## config.mk

```make
export PLATFORM = ihp-sg13g2
export DESIGN_NAME = pr_score_responder
export DESIGN_NICKNAME = d
export VERILOG_FILES = /design/src/rtl/pr_score_responder.sv
export SDC_FILE = /design/constraint.sdc
export NUM_CORES = 1
export LEC_CHECK = 0
export BUFFER_PORTS_ARGS = -buffer_cell sg13g2_buf_4
export CAP_MARGIN = 20
export CORE_MARGIN = 22
export CORE_UTILIZATION = 40
export CTS_BUF_LIST = sg13g2_buf_4 sg13g2_buf_8
export DETAILED_ROUTE_END_ITERATION = 8
export PLACE_DENSITY = 0.55
export SLEW_MARGIN = 20
export SYNTH_ARGS = -nofsm -noshare
export SYNTH_HDL_FRONTEND = slang
export SYNTH_SLANG_ARGS = --single-unit
export TNS_END_PERCENT = 20
```

## constraint.sdc

```tcl
create_clock -name clk -period 1.83 [get_ports clk]
set_input_delay 0.4575 -clock clk [delete_from_list [all_inputs] [get_ports clk]]
set_output_delay 0.4575 -clock clk [all_outputs]
set_load 0.01 [all_outputs]
```

## src/rtl/pr_score_responder.sv

```systemverilog
// PageRank score responder: local score table plus a request FIFO that serves
// score lookups to the responder NoC, with same-cycle update bypass.
module pr_score_responder #(
  parameter int WIDTH = 16,
  parameter int ADDWIDTH = 4,
  parameter int PORTW = 2,
  parameter int FIFO_AW = 2,
  parameter logic [WIDTH-1:0] RESET_SCORE = 16'h4000
) (
  input  logic                          clk,
  input  logic                          reset,
  input  logic [WIDTH+ADDWIDTH:0]       score_in,
  input  logic [ADDWIDTH+2*PORTW:0]     req_in,
  output logic                          req_ready,
  input  logic                          full,
  input  logic                          almost_full,
  output logic [WIDTH+2*PORTW:0]        data_out,
  output logic                          write,
  output logic [7:0]                    drop_cnt
);

  localparam int DEPTH = 2 ** FIFO_AW;
  localparam int NODES = 2 ** ADDWIDTH;
  localparam int EW    = ADDWIDTH + 2 * PORTW;

  logic [WIDTH-1:0]    score_tbl [NODES];
  logic [EW-1:0]       fifo_mem [DEPTH];
  logic [FIFO_AW-1:0]  wr_ptr, rd_ptr;
  logic [FIFO_AW:0]    count;

  logic                upd_valid;
  logic [ADDWIDTH-1:0] upd_idx;
  logic [WIDTH-1:0]    upd_score;
  logic                req_valid;
  logic [EW-1:0]       req_entry;
  logic [EW-1:0]       head;
  logic [ADDWIDTH-1:0] head_idx;
  logic [PORTW-1:0]    head_dst, head_src;
  logic [WIDTH-1:0]    sel_score;
  logic                fifo_full, fifo_empty, can_send, push, pop;

  assign upd_valid = score_in[0];
  assign upd_idx   = score_in[ADDWIDTH:1];
  assign upd_score = score_in[WIDTH+ADDWIDTH:ADDWIDTH+1];
  assign req_valid = req_in[0];
  assign req_entry = req_in[EW:1];

  assign head     = fifo_mem[rd_ptr];
  assign head_src = head[PORTW-1:0];
  assign head_dst = head[2*PORTW-1:PORTW];
  assign head_idx = head[EW-1:2*PORTW];

  // Occupancy never exceeds DEPTH, so the MSB alone flags full.
  assign fifo_full  = count[FIFO_AW];
  assign fifo_empty = (count == '0);
  assign req_ready  = ~fifo_full;

  // After a push the NoC may only have one slot left, so almost_full governs.
  assign can_send = write ? ~almost_full : ~full;
  assign push     = req_valid & ~fifo_full;
  assign pop      = ~fifo_empty & can_send;

  assign sel_score = (upd_valid && (upd_idx == head_idx)) ? upd_score : score_tbl[head_idx];

  always_ff @(posedge clk) begin
    if (push) fifo_mem[wr_ptr] <= req_entry;
  end

  always_ff @(posedge clk) begin
    if (reset) begin
      for (int i = 0; i < NODES; i++) score_tbl[i] <= RESET_SCORE;
    end else if (upd_valid) begin
      score_tbl[upd_idx] <= upd_score;
    end
  end

  always_ff @(posedge clk) begin
    if (reset) begin
      wr_ptr   <= '0;
      rd_ptr   <= '0;
      count    <= '0;
      write    <= 1'b0;
      data_out <= '0;
      drop_cnt <= '0;
    end else begin
      if (push) wr_ptr <= wr_ptr + 1'b1;
      if (pop)  rd_ptr <= rd_ptr + 1'b1;
      case ({push, pop})
        2'b10:   count <= count + 1'b1;
        2'b01:   count <= count - 1'b1;
        default: count <= count;
      endcase
      write <= pop;
      if (pop) data_out <= {sel_score, head_src, head_dst, 1'b1};
      if (req_valid && fifo_full && (drop_cnt != 8'hFF)) drop_cnt <= drop_cnt + 8'd1;
    end
  end

endmodule

```

==> metrics.txt, run 1 <==
status=finished clean; Worst-Skew Late Latency=0.31 ns; VDD IR max=9.604 mV; end-of-flow core utilization=0.4751; CP max stage cell=mux4_1; worst hold path startpoint=score_tbl[13][9]$_SDFFCE_PN0P_; Crit path required time=2.00 ns; Final GP Congestion=between 0.5 and 0.6; CTS tree=done; DR vias/cell=between 5 and 6; vias in the first global route=12770; Max Clk Rate=a little over 0.6 GHz; max-fanout violation count=0; Worst path most repeated cell=mux4_1; Worst Path Arrival=1.82 ns; Layout area overhead=17.99%; DRC Markers=0; crit path kind=flip-flop to flip-flop; most common cell after layout, fill and taps aside=tiehi; drt pass-1 iters=4; share of cells above drive strength 1=0.09981; Remaining Overflow, GRT=0; crit end category=flip-flop; largest net degree at the start of global routing=9; post-synthesis compound-gate area fraction=0.09578; main combinational cell family by area after synthesis=simple AND/OR/NAND/NOR gates; power share of the combinational group=0.140; post-synthesis sequential area ratio=0.5352; sequential share of power=0.611; Layout Skew=0.01023 ns; worst slack at placement=-0.06475 ns; Placed Area=33950 µm²; Psw=slightly below 3 mW; FF-to-FF setup slack=0.18 ns; mux contribution to synthesized area=0.1220; Power Density=473.2 nW/µm²; synthesized area=between 20000 and 30000 µm²; Bufs and invs on worst path=2; most frequent cells in the layout=327 x tiehi, 326 x dfrbpq_1, 262 x nand2b_1, 260 x o21ai_1, 256 x nand2_1; part of the power in the clock network=0.249; core box area=between 70000 and 80000 µm²; Final nets=2152; Mapped Cells=1599; Initial DRC Count=between 500 and 600; worst-path cell chain=mux4_1 -> buf_4 -> buf_2 -> mux4_1 -> nand2b_1 -> o21ai_1 -> a21o_1 -> nor4_2; fin area=35310 µm²; Final Slew Violations=0; Root Buffer=buf_8; Sw Share=0.1774; routed len/inst=just under 30 µm; Finished Layout Cells=2124; H-tree Lvls=3; endpoints failing hold=0; clk sinks=327; TAP cells=0; Initial Util=0.4027; placed insts=approximately 2100; hold path cells=2; Detailed Place HPWL=roughly 46000 µm; unrepaired setup endpoints after global routing=false; Vias=12070; n_diodes=0; I/O Buffers=64; Final Setup Violations=0; r2r endpoint=data_out[14]$_SDFFE_PP0P_; Hold Path Sink=score_tbl[13][9]$_SDFFCE_PN0P_; CTS Buffer Depth=3; Pleak=2612 nW; Relative slew margins=0.8737; Cell variety after synth=31; global-route wire length before repair=92810 µm; Antenna Nets Post-Route=0; worst hold-check path type=flip-flop to flip-flop; ratio of final minimum period to clock period=0.9026; CP delay by family, top=multiplexers; Syn. warnings=1; Slew @ Worst Pin=0.3167 ns; xor/xnor cell area share of the yosys netlist=0.006790; Clock transition at path regs=roughly 0.030 ns; min cycle time layout=1.652 ns; simple-gate share of the synthesized area=0.1897; Routed WL=61240 µm; Die H=317.5 µm; max cap viols=0; Internal=13.74 mW; CP max FO=8; row count=between 70 and 80; CTS buffer count=50; worst r2r path cells=8; Horiz. Die Dim=317.5 µm; Critical Path Start Type=flip-flop; Yosys reg bits=327; initial antenna violation count=0; GRT Overall Usage=0.07895; worst setup margin=0.1782 ns; Synth Area per Inst=18.72 µm²; max incr delay on CP=roughly 0.30 ns; I/O pin count=65; die area=just over 100000 µm²
Yosys cell counts (all sizes together):
master / instances / area, µm²
a21o: 17 / 215.9
a21oi: 30 / 277.6
a221oi: 1 / 14.52
and2: 4 / 36.29
and3: 1 / 12.70
buf: 161 / 1477
dfrbpq: 327 / 16020
inv: 5 / 27.22
mux2: 50 / 907.2
mux4: 72 / 2743
nand2: 257 / 1869
nand2b: 262 / 2377
nand3: 6 / 54.43
nand3b: 4 / 50.80
nor2: 64 / 489.9
nor2b: 2 / 18.14
nor3: 23 / 208.7
nor4: 36 / 544.3
o21ai: 260 / 2359
or2: 2 / 18.14
tiehi: 1 / 7.258
xnor2: 9 / 130.6
xor2: 5 / 72.58
state kept, by name (all words and copies together), names as in the netlist, named ones only:
| signal | cells |
|---|---|
| rd_ptr | 2 |
| count | 3 |
| data_out | 21 |
| score_tbl | 256 |
| write | 1 |
| drop_cnt | 8 |
| wr_ptr | 2 |
| fifo_mem | 32 |
worst reg2reg max path: stages (launching register included):
cell and delay (ns):
dfrbpq_2 0.26, mux4_1 0.30, buf_4 0.14, buf_2 0.18
mux4_1 0.26, nand2b_1 0.08, o21ai_1 0.06, a21o_1 0.15
nor4_2 0.09
logic make-up (layout without fill, tap and decap cells):
group / Yosys count / count (layout)
other: 1 / 327
buffers and inverters: 166 / 365
AOI/OAI and AO/OA: 308 / 308
xor gates and xnor gates: 14 / 14
and+or+nand+nor: 661 / 661
muxes: 122 / 122
DFF: 327 / 327
power by group through the flow:
stage / Sequential [mW] / Combinational [mW] / Clock, mW
finish: 10.2 / 2.33 / 4.17
CTS: 10.2 / 2.34 / 4.24
global route: 10.2 / 2.50 / 4.51
floorplan: 10.3 / 1.85 / 0
global placement: 10.3 / 2.33 / 0
detailed placement: 10.3 / 2.34 / 0
worst max path at each step:
stage	startpoint	endpoint	slack, ns	cells past startpoint
CTS	flip-flop	data_out[12]$_SDFFE_PP0P_	0.03	8
global route	flip-flop	data_out[14]$_SDFFE_PP0P_	0.05	9
finish	flip-flop	data_out[14]$_SDFFE_PP0P_	0.18	8
detailed placement	flip-flop	data_out[12]$_SDFFE_PP0P_	-0.06	8
global placement	flip-flop	data_out[12]$_SDFFE_PP0P_	-0.02	8
floorplan	score_in[2]	data_out[14]$_SDFFE_PP0P_	0.33	9
layout make-up:
cell class / count / area, µm²
Sequential cell: 327 / 16020
Timing Repair Buffer: 302 / 3143
Inverter: 5 / 27.22
Tie cell: 327 / 2373
Clock inverter: 1 / 5.443
Fill cell: 4310 / 39020
Clock buffer: 57 / 1344
Multi-Input combinational cell: 1105 / 12400
through the flow:
stage	TNS, ns	hold WS, ns	total power, mW
2_1_floorplan	0	0.2772	12.11
3_3_place_gp	-0.01846	0.2846	12.64
3_5_place_dp	-0.07405	0.2905	12.65
4_1_cts	0	0.2918	16.80
5_1_grt	0	0.2878	17.23
6_report	0	0.2985	16.71
layer usage:
metal | routed length (µm) | GRT usage | up-vias
Metal1 | - | - | 6487
Metal2 | 32800 | 0.1918 | 5470
Metal3 | 27630 | 0.1299 | 109
Metal4 | 759 | 0.0002098 | 6
Metal5 | 50 | 0 | -
timing repair:
item,in CTS,in global routing
resized for setup,1,2
setup buffers,0,1
pin swaps,0,1
hold buffers,0,0
hold endpoints to repair,0,0
setup endpoints to repair,3,12
Note: power is estimated with default switching activity, not from simulation.
==> run 2, diff against run 1 <==
- CORE_UTILIZATION: 40 -> 62
- PLACE_DENSITY: 0.55 -> 0.81
==> metrics.txt, run 2 (same netlist as run 1, synthesis figures left out) <==
worst hold-check path type=flip-flop to flip-flop; Antenna Nets Post-Route=0; DRC Markers=0; DR WL Metal3=22500 µm; I/O Buffers=64; DRT Metal2 WL=32550 µm; most frequent cells in the layout=327 x tiehi, 326 x dfrbpq_1, 262 x nand2b_1, 260 x o21ai_1, 256 x nand2_1; ratio of final minimum period to clock period=0.9040; footprint of the multi-input gates=12400 µm²; die area=69550 µm²; n_diodes=0; Internal=13.74 mW; crit end category=flip-flop; Remaining Overflow, GRT=0; min cycle time layout=1.654 ns; Relative slew margins=0.8632; number of flip-flops in the largest register=~260; Placed Area=33730 µm²; Crit path required time=between 1.5 and 2 ns; CTS buffer count=50; Final GP Congestion=0.5054; Regs by FF count=score_tbl x256, fifo_mem x32, data_out x21; Fin Setup TNS=0 ns; Die H=263.7 µm; Final Setup Violations=0; max-fanout violation count=0; Psw=2.868 mW; FF/Latch Area=16020 µm²; sequential share of power=0.615; vias in the first global route=12700; Slew @ Worst Pin=0.3429 ns; GRT Overall Usage=0.1074; global-route wire length before repair=88470 µm; Layout Skew=between 0.01 and 0.015 ns; share of cells above drive strength 1=0.1028; unrepaired setup endpoints after global routing=false; Initial DRC Count=729; Detailed Place HPWL=about 45000 µm; Worst-Skew Late Latency=about 0.3 ns; VDD IR max=slightly above 7 mV; Initial Util=0.6333; core box area=47260 µm²; Worst Path Arrival=1.81 ns; most common cell after layout, fill and taps aside=tiehi; Routed WL=57480 µm; initial antenna violation count=0; Root Buffer=buf_8; Clock transition at path regs=about 0.030 ns; drt pass-1 iters=5; crit path kind=flip-flop to flip-flop; Power Density=473.0 nW/µm²; H-tree Lvls=3; part of the power in the clock network=0.246; row count=57; CP max FO=8; CTS tree=done; fin area=35110 µm²; Fillers=around 2000; largest net degree at the start of global routing=9; DR top layer=Metal5; endpoints failing hold=0; CTS Hold Bufs=0; routed len/inst=between 20 and 30 µm; WL Metal4=approximately 2400 µm; Final nets=2158; Pleak=962.0 nW; Sw Share=0.1727; clk sinks=between 300 and 400; Horiz. Die Dim=263.7 µm; CTS Buffer Depth=3; Vias=12640; DR vias/cell=between 5 and 6; power share of the combinational group=0.139; status=finished clean; Layout area overhead=17.31%; Most flops, register=score_tbl; I/O pin count=65; Max Clk Rate=0.6045 GHz; TAP cells=0; Critical Path Start Type=flip-flop; Final Slew Violations=0; max cap viols=0
run 2: repair_timing:
item,CTS,global route
setup endpoints to repair,6,15
setup buffers,0,2
resized for setup,1,2
pin swaps,0,2
endpoints found under the hold margin,0,0
run 2: critical path, cell delays in order (launching register included):
cell	delay (ns)
dfrbpq_2	0.25
mux4_1	0.27
buf_2	0.12
buf_4	0.13
buf_2	0.16
mux4_1	0.23
nand2b_1	0.07
o21ai_1	0.06
a21o_1	0.14
nor4_2	0.09
run 2: per-layer routing:
layer | GRT usage | vias up
Metal1 | - | 6488
Metal2 | 0.2909 | 5769
Metal3 | 0.1526 | 376
Metal4 | 0.001314 | 4
Metal5 | 0 | -
run 2: power groups by stage:
| stage | Clock, mW | Combinational, mW | Sequential [mW] |
|---|---|---|---|
| 3_5_place_dp | 0 | 2.27 | 10.3 |
| 5_1_grt | 4.33 | 2.43 | 10.2 |
| 4_1_cts | 4.10 | 2.28 | 10.2 |
| 3_3_place_gp | 0 | 2.24 | 10.3 |
| 2_1_floorplan | 0 | 1.85 | 10.3 |
| 6_report | 4.08 | 2.31 | 10.2 |
run 2: per-stage QoR:
stage | hold WS [ns] | util | power (mW) | cells | setup WS [ns]
final | 0.2963 | 0.7429 | 16.61 | 2130 | 0.1757
after global routing | 0.3089 | 0.7429 | 17.00 | 2130 | 0.07396
after CTS | 0.3013 | 0.7423 | 16.61 | 2128 | 0.05301
after detailed placement | 0.2918 | 0.7137 | 12.59 | 2070 | 0.01159
after global placement | 0.2821 | 0.7137 | 12.55 | 2070 | 0.1021
after floorplan | 0.2772 | - | 12.11 | 1925 | 0.3267
run 2: final cells by class:
cell class	count	share of cell area
tie	327	0.06759
clock inverter	1	0.0001550
multi-input combinational	1105	0.3532
timing repair buffer	308	0.08372
inverter	5	0.0007752
sequential	327	0.4563
clock buffer	57	0.03829
run 2: worst paths after layout:
kind	from	endpoint	slack [ns]	depth (start not counted)
worst max-delay path	flip-flop	data_out[16]$_SDFFE_PP0P_	0.18	9
worst min-delay path	data_out[0]$_SDFFE_PP0P_	data_out[0]$_SDFFE_PP0P_	0.30	2
worst max register to register	flip-flop	data_out[16]$_SDFFE_PP0P_	0.18	9
worst min register to register	data_out[0]$_SDFFE_PP0P_	data_out[0]$_SDFFE_PP0P_	0.30	2
==> run 3, diff against run 2 <==
- REMOVE_ABC_BUFFERS: default -> 1
==> metrics.txt, run 3 (same netlist as run 1, synthesis figures left out) <==
Hold Path Sink=score_tbl[2][9]$_SDFFCE_PN0P_; Pleak=960.5 nW; r2r endpoint=data_out[18]$_SDFFE_PP0P_; status=finished clean; Critical Path Start Type=flip-flop; row count=between 50 and 60; Final GP Congestion=approximately 0.50; Die H=roughly 260 µm; Clock transition at path regs=0.03 ns; Worst Path Arrival=1.88 ns; Layout area overhead=18.50%; Initial DRC Count=between 700 and 800; Relative slew margins=0.8838; share of cells above drive strength 1=0.1131; worst hold path startpoint=score_tbl[2][9]$_SDFFCE_PN0P_; most common cell after layout, fill and taps aside=tiehi; initial antenna violation count=0; global-route wire length before repair=89750 µm; largest net degree at the start of global routing=9; core box area=approximately 47000 µm²; Final Slew Violations=0; Slew @ Worst Pin=0.2915 ns; post-CTS setup buffers=0; vias in the first global route=12770; CTS Buffer Depth=3; hold path cells=2; Regs by FF count=score_tbl x256, fifo_mem x32, data_out x21; Vias=12660; worst r2r path cells=7; Bufs and invs on worst path=2; GRT Overall Usage=0.1095; Fin Setup TNS=0 ns; number of flip-flops in the largest register=256; max incr delay on CP=0.31 ns; die area=69550 µm²; Initial Util=0.6333; I/O Buffers=64; n_diodes=0; Max Clk Rate=0.5833 GHz; Final Setup Violations=0; CP max stage cell=dfrbpq_1; Antenna Nets Post-Route=0; hold slack=~0.3 ns; FF-to-FF setup slack=0.12 ns; Power Density=468.7 nW/µm²; Final nets=2159; worst setup margin=about 0.12 ns; worst slack at placement=about 0.028 ns; TAP cells=0; routed len/inst=~27 µm; Layout Skew=0.005552 ns; CP delay by family, top=multiplexers; worst-path cell chain=mux4_1 -> buf_4 -> buf_1 -> mux4_1 -> o21ai_1 -> a21o_1 -> nor4_2; H-tree Lvls=3; ratio of final minimum period to clock period=0.9367; VDD IR max=9.879 mV; endpoints failing hold=0; Remaining Overflow, GRT=0; max cap viols=0; crit path kind=flip-flop to flip-flop; unrepaired setup endpoints after global routing=false; max-fanout violation count=0; Worst path most repeated cell=mux4_1; Most flops, register=score_tbl; DRC Markers=0; most frequent cells in the layout=327 x tiehi, 326 x dfrbpq_1, 262 x nand2b_1, 260 x o21ai_1, 256 x nand2_1; Fillers=just under 2000; Crit path required time=around 2 ns; CTS buffer count=50; min cycle time layout=1.714 ns; Finished Layout Cells=2131; Root Buffer=buf_8; Horiz. Die Dim=263.7 µm; I/O pin count=65; Final Total Pwr=approximately 17 mW; Routed WL=slightly below 60000 µm; # resized after CTS=0; Worst-Skew Late Latency=between 0.2 and 0.3 ns; CTS Hold Bufs=0; DR vias/cell=around 5.9; worst hold-check path type=flip-flop to flip-flop; drt pass-1 iters=6; Detailed Place HPWL=44540 µm; placed insts=roughly 2100; CP max FO=8; crit end category=flip-flop; clk sinks=327; CTS tree=done
run 3: cell count changes in the layout (fill, tap and decap cells not counted):
cell / change
buf_2: -3
buf_8: +19
buf_1: -21
buf_4: +6
run 3: worst register-to-register path, stage by stage (launching register included):
cell and delay (ns):
dfrbpq_1 0.31, mux4_1 0.23, buf_4 0.19, buf_1 0.28
mux4_1 0.30, o21ai_1 0.10, a21o_1 0.14, nor4_2 0.03
run 3: how the worst max path moves through the flow:
stage               startpoint  depth (start not counted)                        endpoint  slack [ns]
floorplan            flip-flop                          6       data_out[14]$_SDFFE_PP0P_       -2.00
global placement         reset                          8   score_tbl[8][1]$_SDFFCE_PN0P_        0.06
detailed placement       reset                          8  score_tbl[8][15]$_SDFFCE_PN0P_        0.03
CTS                  flip-flop                          7       data_out[18]$_SDFFE_PP0P_        0.05
global route         flip-flop                          8       data_out[14]$_SDFFE_PP0P_        0.04
finish               flip-flop                          7       data_out[18]$_SDFFE_PP0P_        0.12
run 3: cell type report:
type	count	area [µm²]	area share
repair buffers	309	3295	0.09290
inverters	5	27.22	0.0007674
tie cells	327	2373	0.06692
clock buffers	57	1344	0.03791
clock inverters	1	5.443	0.0001535
multi-input cells	1105	12400	0.3496
flip-flops and latches	327	16020	0.4517
run 3: power breakdown:
| part | internal (mW) | switching (mW) |
|---|---|---|
| Clock | 2.29 | 1.78 |
| Sequential | 10.1 | 0.135 |
| Combinational | 1.39 | 0.947 |
run 3: layer usage:
layer	vias up	wire length, µm	GRT usage
Metal5	-	0	0
Metal4	0	1877	0.0006259
Metal3	303	24940	0.1703
Metal2	5841	31550	0.2788
Metal1	6511	-	-
run 3: stage by stage:
| step | utilization | area [µm²] |
|---|---|---|
| 6_report | 0.7504 | 35470 |
| 5_1_grt | 0.7504 | 35470 |
| 4_1_cts | 0.7504 | 35460 |
| 3_5_place_dp | 0.7218 | 34110 |
| 3_3_place_gp | 0.7218 | 34110 |
| 2_1_floorplan | - | 30820 |
